`config.mk`:
```
export PLATFORM = ihp-sg13g2
export DESIGN_NAME = apb_modport_slave
export DESIGN_NICKNAME = d
export VERILOG_FILES = /design/src/rtl/apb_pkg.sv /design/src/rtl/apb_regfile.sv /design/src/rtl/apb_modport_slave.sv
export SDC_FILE = /design/constraint.sdc
export NUM_CORES = 1
export LEC_CHECK = 0
export ABC_CLOCK_PERIOD_IN_PS = 1670
export BUFFER_PORTS_ARGS = -buffer_cell sg13g2_buf_2
export CAP_MARGIN = 20
export CORE_AREA = 18 18 81 84
export DETAILED_ROUTE_END_ITERATION = 8
export DIE_AREA = 0 0 99 102
export HOLD_SLACK_MARGIN = 0.06
export PLACE_DENSITY = 0.76
export SETUP_SLACK_MARGIN = 0.5
export SLEW_MARGIN = 20
export SYNTH_ARGS = -nofsm -noshare
export SYNTH_HDL_FRONTEND = slang
export SYNTH_SLANG_ARGS = --single-unit
```
`constraint.sdc`:
```
create_clock -name pclk -period 1.67 [get_ports pclk]
set_input_delay 0.167 -clock pclk [delete_from_list [all_inputs] [get_ports pclk]]
set_output_delay 0.167 -clock pclk [all_outputs]
set_load 0.02 [all_outputs]
```
`src/rtl/apb_pkg.sv`:
```
// Shared types and default geometry for the APB register-file completer.
package apb_pkg;

  localparam int ADDR_W_DEF = 2;
  localparam int DATA_W_DEF = 2;
  localparam int RO_ADDR    = (2 ** ADDR_W_DEF) - 1;

  typedef enum logic {
    ST_IDLE   = 1'b0,
    ST_ACCESS = 1'b1
  } apb_state_e;

endpackage

```
`src/rtl/apb_regfile.sv`:
```
// Writable registers below the top address plus a wrapping transfer counter
// that is readable at the top address.
module apb_regfile #(
  parameter int ADDR_W = 2,
  parameter int DATA_W = 2
) (
  input  logic              clk,
  input  logic              rst,
  input  logic              we,
  input  logic [ADDR_W-1:0] waddr,
  input  logic [DATA_W-1:0] wdata,
  input  logic              inc,
  input  logic [ADDR_W-1:0] raddr,
  output logic [DATA_W-1:0] rdata
);

  localparam int NREG = 2 ** ADDR_W;
  localparam logic [ADDR_W-1:0] TOP = '1;

  logic [DATA_W-1:0] mem_q [NREG-1];
  logic [DATA_W-1:0] mem_d [NREG-1];
  logic [DATA_W-1:0] cnt_q;
  logic [DATA_W-1:0] cnt_d;

  // Next register contents: writes to the counter address are ignored.
  always_comb begin
    mem_d = mem_q;
    cnt_d = cnt_q;
    if (we && (waddr != TOP)) begin
      mem_d[waddr] = wdata;
    end
    if (inc) begin
      cnt_d = cnt_q + 1'b1;
    end
  end

  // Storage and counter flops.
  always_ff @(posedge clk or posedge rst) begin
    if (rst) begin
      for (int unsigned i = 0; i < NREG - 1; i++) begin
        mem_q[i] <= '0;
      end
      cnt_q <= '0;
    end else begin
      mem_q <= mem_d;
      cnt_q <= cnt_d;
    end
  end

  // Combinational read: counter at the top address, storage elsewhere.
  always_comb begin
    rdata = '0;
    if (raddr == TOP) begin
      rdata = cnt_q;
    end else begin
      rdata = mem_q[raddr];
    end
  end

endmodule

```
`src/rtl/apb_modport_slave.sv`:
```
// APB3-style completer: latched setup, configurable wait states, sticky
// protocol/access error, registered response outputs.
module apb_modport_slave
  import apb_pkg::*;
#(
  parameter int ADDR_W      = ADDR_W_DEF,
  parameter int DATA_W      = DATA_W_DEF,
  parameter int WAIT_STATES = 1
) (
  input  logic              pclk,
  input  logic              preset_n,
  input  logic              pselx,
  input  logic              penable,
  input  logic              pwrite,
  input  logic [ADDR_W-1:0] paddr,
  input  logic [DATA_W-1:0] pwdata,
  output logic [DATA_W-1:0] prdata,
  output logic              pready,
  output logic              pslave_error
);

  localparam int CW = (WAIT_STATES < 2) ? 1 : $clog2(WAIT_STATES + 1);
  localparam logic [CW-1:0]     WS_INIT = CW'(WAIT_STATES);
  localparam logic [ADDR_W-1:0] TOP     = '1;

  apb_state_e        state_q, state_d;
  logic [ADDR_W-1:0] addr_q, addr_d;
  logic              write_q, write_d;
  logic [DATA_W-1:0] wdata_q, wdata_d;
  logic [CW-1:0]     wcnt_q, wcnt_d;
  logic              err_q, err_d;
  logic              pready_q, pready_d;
  logic              perr_q, perr_d;
  logic [DATA_W-1:0] prdata_q, prdata_d;

  logic              rf_we;
  logic              rf_inc;
  logic [ADDR_W-1:0] rf_raddr;
  logic [DATA_W-1:0] rf_rdata;
  logic              setup;
  logic              abort;
  logic              mismatch;

  assign setup    = pselx && !penable;
  assign abort    = !pselx || !penable;
  assign mismatch = (paddr != addr_q) || (pwrite != write_q) || (pwdata != wdata_q);

  apb_regfile #(
    .ADDR_W(ADDR_W),
    .DATA_W(DATA_W)
  ) u_regfile (
    .clk   (pclk),
    .rst   (preset_n),
    .we    (rf_we),
    .waddr (addr_q),
    .wdata (wdata_q),
    .inc   (rf_inc),
    .raddr (rf_raddr),
    .rdata (rf_rdata)
  );

  // State register and transfer datapath flops.
  always_ff @(posedge pclk or posedge preset_n) begin
    if (preset_n) begin
      state_q  <= ST_IDLE;
      addr_q   <= '0;
      write_q  <= 1'b0;
      wdata_q  <= '0;
      wcnt_q   <= '0;
      err_q    <= 1'b0;
      pready_q <= 1'b0;
      perr_q   <= 1'b0;
      prdata_q <= '0;
    end else begin
      state_q  <= state_d;
      addr_q   <= addr_d;
      write_q  <= write_d;
      wdata_q  <= wdata_d;
      wcnt_q   <= wcnt_d;
      err_q    <= err_d;
      pready_q <= pready_d;
      perr_q   <= perr_d;
      prdata_q <= prdata_d;
    end
  end

  // Next-state logic: sampled setup opens a transfer; abort or completion closes it.
  always_comb begin
    state_d = state_q;
    case (state_q)
      ST_IDLE: begin
        if (setup) begin
          state_d = ST_ACCESS;
        end
      end
      ST_ACCESS: begin
        if (abort || pready_q) begin
          state_d = ST_IDLE;
        end
      end
      default: state_d = ST_IDLE;
    endcase
  end

  // Output/datapath logic. The read port looks at paddr in IDLE so the
  // zero-wait response can be precomputed on the setup edge.
  always_comb begin
    addr_d   = addr_q;
    write_d  = write_q;
    wdata_d  = wdata_q;
    wcnt_d   = wcnt_q;
    err_d    = err_q;
    pready_d = 1'b0;
    perr_d   = 1'b0;
    prdata_d = '0;
    rf_we    = 1'b0;
    rf_inc   = 1'b0;
    rf_raddr = (state_q == ST_IDLE) ? paddr : addr_q;
    case (state_q)
      ST_IDLE: begin
        if (setup) begin
          addr_d  = paddr;
          write_d = pwrite;
          wdata_d = pwdata;
          wcnt_d  = WS_INIT;
          err_d   = pwrite && (paddr == TOP);
          if (WAIT_STATES == 0) begin
            pready_d = 1'b1;
            perr_d   = err_d;
            prdata_d = (err_d || pwrite) ? '0 : rf_rdata;
          end
        end
      end
      ST_ACCESS: begin
        if (abort) begin
          err_d  = 1'b0;
          wcnt_d = '0;
        end else if (!pready_q) begin
          err_d  = err_q || mismatch;
          wcnt_d = wcnt_q - 1'b1;
          if (wcnt_q == CW'(1)) begin
            pready_d = 1'b1;
            perr_d   = err_d;
            prdata_d = (err_d || write_q) ? '0 : rf_rdata;
          end
        end else begin
          // Commit decision follows the error already reported to the requester.
          rf_we  = write_q && !err_q;
          rf_inc = 1'b1;
          err_d  = 1'b0;
        end
      end
      default: ;
    endcase
  end

  assign prdata       = prdata_q;
  assign pready       = pready_q;
  assign pslave_error = perr_q;

endmodule

```
==> results of run 1 <==
-- worst max-delay path: stages, from the launching register on --
cell      delay (ns)
dfrbpq_2        0.23
and4_1          0.20
nand3b_1        0.14
nor3_1          0.18
mux2_1          0.20
-- cell usage in the layout (no fill, tap or decap), drive strengths merged, types with 2 or more instances in the layout --
cell,count
inv,8
xor2,5
mux2,13
buf,20
dfrbpq,20
mux4,2
nor4,3
xnor2,2
or2,2
a21oi,3
a21o,2
nand3b,3
nand2,3
nor3,2
nor2b,2
-- how the worst max path moves through the flow --
| stage | from | endpoint | depth (start not counted) |
|---|---|---|---|
| 6_report | state_q | u_regfile.mem_q[0] | 4 |
| 5_1_grt | addr_q[0] | prdata[0] | 5 |
| 4_1_cts | state_q | u_regfile.mem_q[0] | 4 |
| 3_5_place_dp | state_q | u_regfile.mem_q[0] | 4 |
| 3_3_place_gp | pselx | u_regfile.mem_q[0] | 5 |
| 2_1_floorplan | pready | u_regfile.mem_q[1] | 4 |
-- area by class of cell --
type	instances	area, um^2	area share [%]
flip-flops and latches	20	981.6	51.77
multi-input cells	49	687.7	36.27
repair buffers	15	137.9	7.273
clock buffers	5	45.36	2.392
inverters	8	43.55	2.297
-- per-layer routing --
layer,global-route usage [%],vias up
Metal4,0,0
Metal5,0,-
Metal3,6.020,2
Metal1,-,329
Metal2,9.920,276
-- per-stage QoR --
| stage | instances | setup WS, ns | power, mW | util [%] | hold WS, ns |
|---|---|---|---|---|---|
| finish | 97 | 0.5852 | 0.9578 | 47.29 | 0.1672 |
| global placement | 91 | 0.6033 | 0.8127 | 45.75 | 0.2715 |
| CTS | 96 | 0.5257 | 0.9611 | 46.88 | 0.1599 |
| floorplan | 78 | 0.6295 | 0.7878 | - | 0.2562 |
| global route | 97 | 0.4744 | 0.9959 | 47.29 | 0.1373 |
| detailed placement | 91 | 0.5550 | 0.8170 | 45.75 | 0.2748 |
-- Yosys cell counts --
library cell / n / share of area [%]
dfrbpq_1: 20 / 57
mux2_1: 13 / 14
inv_1: 8 / 2.5
xor2_1: 5 / 4.2
a21oi_1: 3 / 1.6
nand2_1: 3 / 1.3
nand3b_1: 3 / 2.2
nor4_1: 3 / 1.9
a21o_1: 2 / 1.5
mux4_1: 2 / 4.4
nor2b_1: 2 / 1.1
nor3_1: 2 / 1.1
or2_1: 2 / 1.1
xnor2_1: 2 / 1.7
and2_1: 1 / 0.53
and3_1: 1 / 0.74
and4_1: 1 / 0.84
buf_1: 1 / 0.42
nand2b_1: 1 / 0.53
nand3_1: 1 / 0.53
nand4_1: 1 / 0.63
o21ai_1: 1 / 0.53
-- cell families (layout without fill, tap and decap cells) --
logic type,after synthesis,in the layout,share of synthesized area [%]
mux,15,15,18.16
simple gates,21,21,12.35
flops,20,20,57.02
compound gates,6,6,3.590
xor+xnor,7,7,5.913
buf+inv,9,28,2.957
-- sequential cells by signal, indices dropped and copies added (netlist names) --
signal	cells
pslave_error	1
wcnt_q	1
err_q	1
addr_q	2
prdata	2
state_q	1
pready	1
u_regfile.mem_q	6
write_q	1
wdata_q	2
u_regfile.cnt_q	2
-- power breakdown --
group | switching, mW | internal, mW
combinational | 0.0361 | 0.0559
sequential | 0.0277 | 0.689
clock | 0.0893 | 0.0593
total | 0.153 | 0.805
-- what timing repair did --
action                                  CTS  global route
endpoints found under the setup margin    0             8
setup buffers                             0             1
gates resized for setup                   0             1
==> flow_metrics.tcl, run 1 <==
set metrics [dict create \
    critPathCaptureType "flop" \
    wl_per_cell_um 24.66 \
    critical_path.max_fanout 7 \
    ios 13 \
    grt_use_total_pct 3.890 \
    overflow 0 \
    route.detailed.drc 0 \
    top_layer "Metal4" \
    n_antenna_cell 0 \
    die_w_um 99 \
    fmax_mhz 921.8 \
    drive_gt1_share_pct 19.59 \
    fin_setup_tns_ns 0 \
    regToRegEndpoint "u_regfile.mem_q[0]" \
    min_to "state_q" \
    setup_viol 0 \
    routed_wl_mm 2.392 \
    path_clk_slew_ns 0.06 \
    numCtsBuffers 5 \
    p_per_area_nw_per_um2 505.1 \
    gp_congestion 0.4650 \
    vias 607 \
    r2r_start "state_q" \
    yosysSeqAreaShare_pct 57.02 \
    path_class "reg -> reg" \
    syn-mean-instance-area_um2 22.03 \
    reg2reg_depth 4 \
    metal4_length_um 24 \
    first_global_vias 668 \
    finalCriticalPeriod_ns 1.085 \
    place_hpwl_mm 1.910 \
    viasPerCell 6.258 \
    synth_seq_cells 20 \
    min_from "pselx" \
    critPathLaunchType "flop" \
    antenna_found_initial 0 \
    nets 108 \
    grt_pass1_wl_mm 3.981 \
    clockRootBuffer "buf_2" \
    finalClockSkew_ns 0.007120 \
    final_area_um2 1896 \
    die_y_um 102 \
    slew_headroom_pct 91.68 \
    core_area_um2 4010 \
    grt_start_max_net_pins 9 \
    cts.sinks 20 \
    antenna_left 0 \
    wl_metal2_mm 1.290 \
    final-hold-violation-count 0 \
    drv_fanout 0 \
    drt-pass1-iter-count 3 \
    start_util_pct 42.85 \
    cts_max_path_buffers 2 \
    arrival_ns 1.16 \
    min_delay_path_depth 3 \
    worst_pin_slew_ns 0.2086 \
    wl_metal3_mm 1.077 \
    drv_cap 0 \
    grt_setup_unrepaired "false" \
    leakage_nw 142.6 \
    ir_worst_vdd_mv 2.866 \
    synth_cell_types 22 \
    regToRegSetupSlack_ns 0.59 \
    yosys_warnings 1 \
    drt_iter0_markers 46 \
    htree_levels 2 \
    nWellTaps 0 \
    placed_area_um2 1834 \
    min_period_over_period_pct 64.96 \
    syn_nets 87 \
    fp-row-count 17 \
    insertion_delay_ns 0.19 \
    syn_to_final_growth_pct 10.35 \
    cp.required_ns 1.74 \
    hold_buffers 0 \
    die_area_um2 10100 \
    cts_tree "built" \
    portBuffers 12 \
    postSynthCellCount 78 \
    n_fill_cell 223 \
    drv_slew 0 \
    hp-class "in -> reg" \
    outcome "finished clean" \
    synth_area_um2 1718 \
]
Power figures use the tool's default switching activity.
==> inputs of run 2 (changes only) <==
--- a/config.mk
+++ b/config.mk
@@ -5,14 +5,14 @@
 export SDC_FILE = /design/constraint.sdc
 export NUM_CORES = 1
 export LEC_CHECK = 0
-export ABC_CLOCK_PERIOD_IN_PS = 1670
+export ABC_CLOCK_PERIOD_IN_PS = 890
 export BUFFER_PORTS_ARGS = -buffer_cell sg13g2_buf_2
 export CAP_MARGIN = 20
 export CORE_AREA = 18 18 81 84
 export DETAILED_ROUTE_END_ITERATION = 8
 export DIE_AREA = 0 0 99 102
 export HOLD_SLACK_MARGIN = 0.06
-export PLACE_DENSITY = 0.76
+export PLACE_DENSITY = 0.79
 export SETUP_SLACK_MARGIN = 0.5
 export SLEW_MARGIN = 20
 export SYNTH_ARGS = -nofsm -noshare
==> constraint.sdc (replaced) <==
create_clock -name pclk -period 0.89 [get_ports pclk]
set_input_delay 0.089 -clock pclk [delete_from_list [all_inputs] [get_ports pclk]]
set_output_delay 0.089 -clock pclk [all_outputs]
set_load 0.02 [all_outputs]
==> run 2 against run 1 <==
Compared with the run above: the run now ends with negative setup slack unresolved; register-to-register slack got worse by 0.72 ns; sequential power increased by 85%; hold slack got worse by 0.050 ns; die area unchanged; sequential share of layout area decreased by 7.9 points; flip-flop and latch count unchanged; wire length increased by 29%; highest routed layer unchanged.
==> flow_metrics.tcl, run 2 (synthesis gave the netlist of run 1 again) <==
set metrics [dict create \
    top_register "u_regfile.mem_q" \
    cts.sinks 20 \
    outcome "finished, violations left" \
    ir_worst_vdd_mv 4.454 \
    final-hold-violation-count 0 \
    die_area_um2 10100 \
    htree_levels 2 \
    p_per_area_nw_per_um2 857.7 \
    ios 13 \
    drt-pass1-iter-count 4 \
    start_util_pct 42.85 \
    placed_cells 111 \
    place_hpwl_mm 2.298 \
    largest_reg_flops 6 \
    antenna_found_initial 0 \
    core_area_um2 4010 \
    antenna_left 0 \
    hold_buffers 0 \
    viasPerCell 5.500 \
    slew_headroom_pct 94.57 \
    drv_cap 0 \
    worst_hold_slack_ns 0.1174 \
    n_fill_cell 208 \
    final.setup.worst_slack_ns -0.1328 \
    drive_gt1_share_pct 30.47 \
    drv_fanout 0 \
    nWellTaps 0 \
    grt_use_total_pct 4.808 \
    grt_start_max_net_pins 9 \
    placed_area_um2 2010 \
    n_antenna_cell 0 \
    hp-class "in -> async" \
    drt_iter0_markers 42 \
    critical_path.max_fanout 3 \
    overflow 0 \
    violations "negative setup slack" \
    numCtsBuffers 5 \
    path_class "reg -> reg" \
    finalClockSkew_ns 0.01133 \
    final_common_cell "buf_1" \
    path_clk_slew_ns 0.07 \
    die_y_um 102 \
    mostFrequentLayoutCells "buf_1 (28), buf_2 (19), dfrbpq_1 (15)" \
    grt_pass1_wl_mm 5.140 \
    clockRootBuffer "buf_2" \
    critPathLaunchType "flop" \
    cts_tree "built" \
    syn_to_final_growth_pct 31.15 \
    finalCriticalPeriod_ns 1.023 \
    gp_congestion 0.4799 \
    min_period_over_period_pct 114.9 \
    portBuffers 12 \
    worst_pin_slew_ns 0.1361 \
    leakage_nw 125.0 \
    fp-row-count 17 \
    die_w_um 99 \
    final_cells 128 \
    route.detailed.drc 0 \
    vias 704 \
    cp.required_ns 0.96 \
    cts_max_path_buffers 2 \
    grt_setup_unrepaired "true" \
    first_global_vias 780 \
    setup_viol 16 \
    arrival_ns 1.09 \
    insertion_delay_ns 0.19 \
    drv_slew 0 \
    seqCellArea_um2 988.8 \
    multi_input_area_um2 745.7 \
    critPathCaptureType "flop" \
    nets 136 \
    final_area_um2 2253 \
    wl_per_cell_um 24.02 \
    fmax_mhz 977.7 \
    routed_wl_mm 3.074 \
]
[run 2: final timing paths]
path                                    start                  to  slack [ns]  depth (start not counted)
hold / removal                       preset_n          wdata_q[1]        0.12                          2
setup reg to reg                      state_q  u_regfile.mem_q[5]       -0.13                          5
min in group pclk                    paddr[1]           addr_q[1]        0.12                          2
setup / recovery                      state_q  u_regfile.mem_q[5]       -0.13                          5
hold reg to reg            u_regfile.cnt_q[1]  u_regfile.cnt_q[1]        0.29                          1
max in group asynchronous            preset_n        pslave_error        0.58                          3
[run 2: area by class of cell]
class | instances | share of cell area, %
clock buffer | 8 | 2.979
inverter | 8 | 2.174
multi-input combinational | 49 | 33.09
sequential | 20 | 43.88
timing repair buffer | 43 | 17.87
[run 2: power breakdown]
| group | internal, mW | total [mW] | switching, mW |
|---|---|---|---|
| Combinational | 0.143 | 0.260 | 0.117 |
| Clock | 0.149 | 0.342 | 0.193 |
| Sequential | 1.30 | 1.33 | 0.0352 |
[run 2: metal layers]
layer | track usage (%) | wire length (um) | vias up
Metal5 | 0 | 0 | -
Metal4 | 0 | 75 | 0
Metal3 | 6.577 | 1135 | 14
Metal2 | 13.35 | 1864 | 301
Metal1 | - | - | 389
[run 2: what timing repair did]
item / CTS / global route
gates resized for setup: 13 / 3
pin swaps: 5 / 3
setup buffers: 8 / 1
endpoints found under the setup margin: 24 / 24
endpoints found under the hold margin: 0 / 0
[run 2: critical path, cell delays in order, from the launching register on]
cell and delay, ns:
dfrbpq_2 0.21, and4_1 0.17, nand3b_1 0.11, buf_1 0.09
nand3b_1 0.16, mux2_1 0.18
[run 2: metrics by stage]
stage                     setup WS (ns)  power [mW]  TNS (ns)  util (%)
after detailed placement        -0.1158       1.583   -0.9440     50.14
final                           -0.1328       1.933    -1.073     56.20
after global routing            -0.1818       2.009    -1.860     56.20
after CTS                       -0.1245       1.938   -0.9502     55.66
after floorplan                -0.08859       1.492   -0.4386         -
after global placement         -0.06242       1.570   -0.4827     50.14
==> inputs of run 3 (changes only) <==
--- a/config.mk
+++ b/config.mk
@@ -6,13 +6,13 @@
 export NUM_CORES = 1
 export LEC_CHECK = 0
 export ABC_CLOCK_PERIOD_IN_PS = 890
-export BUFFER_PORTS_ARGS = -buffer_cell sg13g2_buf_2
 export CAP_MARGIN = 20
 export CORE_AREA = 18 18 81 84
 export DETAILED_ROUTE_END_ITERATION = 8
 export DIE_AREA = 0 0 99 102
+export DONT_BUFFER_PORTS = 1
 export HOLD_SLACK_MARGIN = 0.06
-export PLACE_DENSITY = 0.79
+export PLACE_DENSITY = 0.74
 export SETUP_SLACK_MARGIN = 0.5
 export SLEW_MARGIN = 20
 export SYNTH_ARGS = -nofsm -noshare
==> run 3 against run 2 <==
Compared with the run above: the flow finishes with violations (negative hold slack, negative setup slack); count of clock-buffer cells in the layout unchanged; wire length is 8.3% lower; flip-flop and latch count did not move; setup slack worse by 0.024 ns; die area unchanged; final cell count shrank 13%; utilization shrank 4.9 points; clock skew decreased by 0.0045 ns; via count fell by 5.0%; design area is 8.7% lower; fmax is 2.3% lower; power fell by 1.6%; critical endpoint is now u_regfile.mem_q[4].
==> flow_metrics.tcl, run 3 (synthesis gave the netlist of run 1 again) <==
set metrics [dict create \
    antenna_left 0 \
    path_clk_slew_ns 0.06 \
    critPathCaptureType "flop" \
    grt_setup_unrepaired "true" \
    drv_fanout 0 \
    ios 13 \
    numCtsBuffers 5 \
    grt_start_max_net_pins 8 \
    cp.required_ns 0.97 \
    wl_per_cell_um 25.40 \
    vias 669 \
    portBuffers 0 \
    die_area_um2 10100 \
    min_from "pselx" \
    clockRootBuffer "buf_2" \
    arrival_ns 1.12 \
    placed_cells 98 \
    antenna_found_initial 0 \
    grt_pass1_wl_mm 4.608 \
    min_delay_path_depth 2 \
    n_antenna_cell 0 \
    fmax_mhz 955.7 \
    die_w_um 99 \
    route.detailed.drc 0 \
    worst_pin_slew_ns 0.1873 \
    regToRegSetupSlack_ns -0.16 \
    grt_use_total_pct 4.328 \
    top_register "u_regfile.mem_q" \
    final-hold-violation-count 1 \
    start_util_pct 42.85 \
    syn_to_final_growth_pct 19.75 \
    drt-pass1-iter-count 2 \
    mostFrequentLayoutCells "buf_1 (24), mux2_1 (13), dfrbpq_1 (13)" \
    finalClockSkew_ns 0.006817 \
    place_hpwl_mm 2.083 \
    drt_iter0_markers 50 \
    drv_cap 0 \
    gp_congestion 0.4746 \
    regToRegEndpoint "u_regfile.mem_q[4]" \
    nets 119 \
    routed_wl_mm 2.819 \
    p_per_area_nw_per_um2 924.3 \
    ir_worst_vdd_mv 4.830 \
    path_class "reg -> reg" \
    r2r_start "state_q" \
    largest_reg_flops 6 \
    first_global_vias 680 \
    leakage_nw 132.4 \
    final_common_cell "buf_1" \
    cts_tree "built" \
    setup_viol 10 \
    final_cells 111 \
    fp-row-count 17 \
    worst_hold_slack_ns -0.006643 \
    viasPerCell 6.027 \
    finalCriticalPeriod_ns 1.046 \
    min_to "state_q" \
    hp-class "in -> reg" \
    nWellTaps 0 \
    overflow 0 \
    reg2reg_depth 5 \
    core_area_um2 4010 \
    critical_path.max_fanout 4 \
    cts.sinks 20 \
    drv_slew 0 \
    violations "negative hold slack, negative setup slack" \
    dp_slack_ns -0.1443 \
    outcome "finished, violations left" \
    critPathLaunchType "flop" \
    insertion_delay_ns 0.19 \
    final.setup.worst_slack_ns -0.1564 \
    die_y_um 102 \
    cts_max_path_buffers 2 \
    htree_levels 2 \
    min_period_over_period_pct 117.6 \
    slew_headroom_pct 92.53 \
    drive_gt1_share_pct 22.52 \
]
==> run 3: repair_timing <==
| item | in CTS | in global routing |
|---|---|---|
| setup buffers | 4 | 1 |
| gates resized for setup | 11 | 1 |
| endpoints found under the setup margin | 24 | 24 |
| pin swaps | 3 | 3 |
| endpoints found under the hold margin | 10 | 10 |
==> run 3: worst max path at each step <==
stage,from,end,slack [ns],cells past startpoint
detailed placement,state_q,u_regfile.mem_q[4],-0.14,4
global placement,state_q,u_regfile.mem_q[4],-0.07,4
global route,state_q,u_regfile.mem_q[4],-0.19,5
CTS,state_q,u_regfile.mem_q[1],-0.1,5
floorplan,state_q,u_regfile.mem_q[4],-0.09,4
finish,state_q,u_regfile.mem_q[4],-0.16,5
==> run 3: final cells by class <==
cell class / instances / area, um^2
inverters: 8 / 48.99
flip-flops and latches: 20 / 992.5
multi-input cells: 49 / 725.8
clock buffers: 8 / 67.13
repair buffers: 26 / 223.2
fillers: 226 / 1952
==> run 3: where the power goes <==
group / switching (mW) / total, mW / internal [mW]
clock: 0.187 / 0.336 / 0.149
combinational: 0.105 / 0.234 / 0.129
sequential: 0.0351 / 1.33 / 1.30
total: 0.327 / 1.90 / 1.57
==> run 3: stage by stage <==
step / area, um^2 / TNS, ns / utilization (%) / total power, mW
after floorplan: 1762 / -0.4386 / - / 1.492
after global placement: 1898 / -0.4772 / 47.33 / 1.554
after detailed placement: 1898 / -0.7181 / 47.33 / 1.563
after CTS: 2048 / -0.5952 / 51.09 / 1.905
after global routing: 2058 / -1.647 / 51.31 / 1.979
final: 2058 / -0.9460 / 51.31 / 1.902
==> run 3: layer usage <==
metal   global-route usage, %  vias to the layer above  wire length (um)
Metal4                      0                        0                30
Metal5                      0                        -                 0
Metal1                      -                      354                 -
Metal2                  11.94                      305              1702
Metal3                  5.983                       10              1086
==> run 3: critical path, stage by stage, from the launching register on <==
cell and delay, ns:
dfrbpq_2 0.22, and4_1 0.16, nand3b_1 0.11, buf_1 0.09, nand3b_1 0.18, mux2_1 0.18
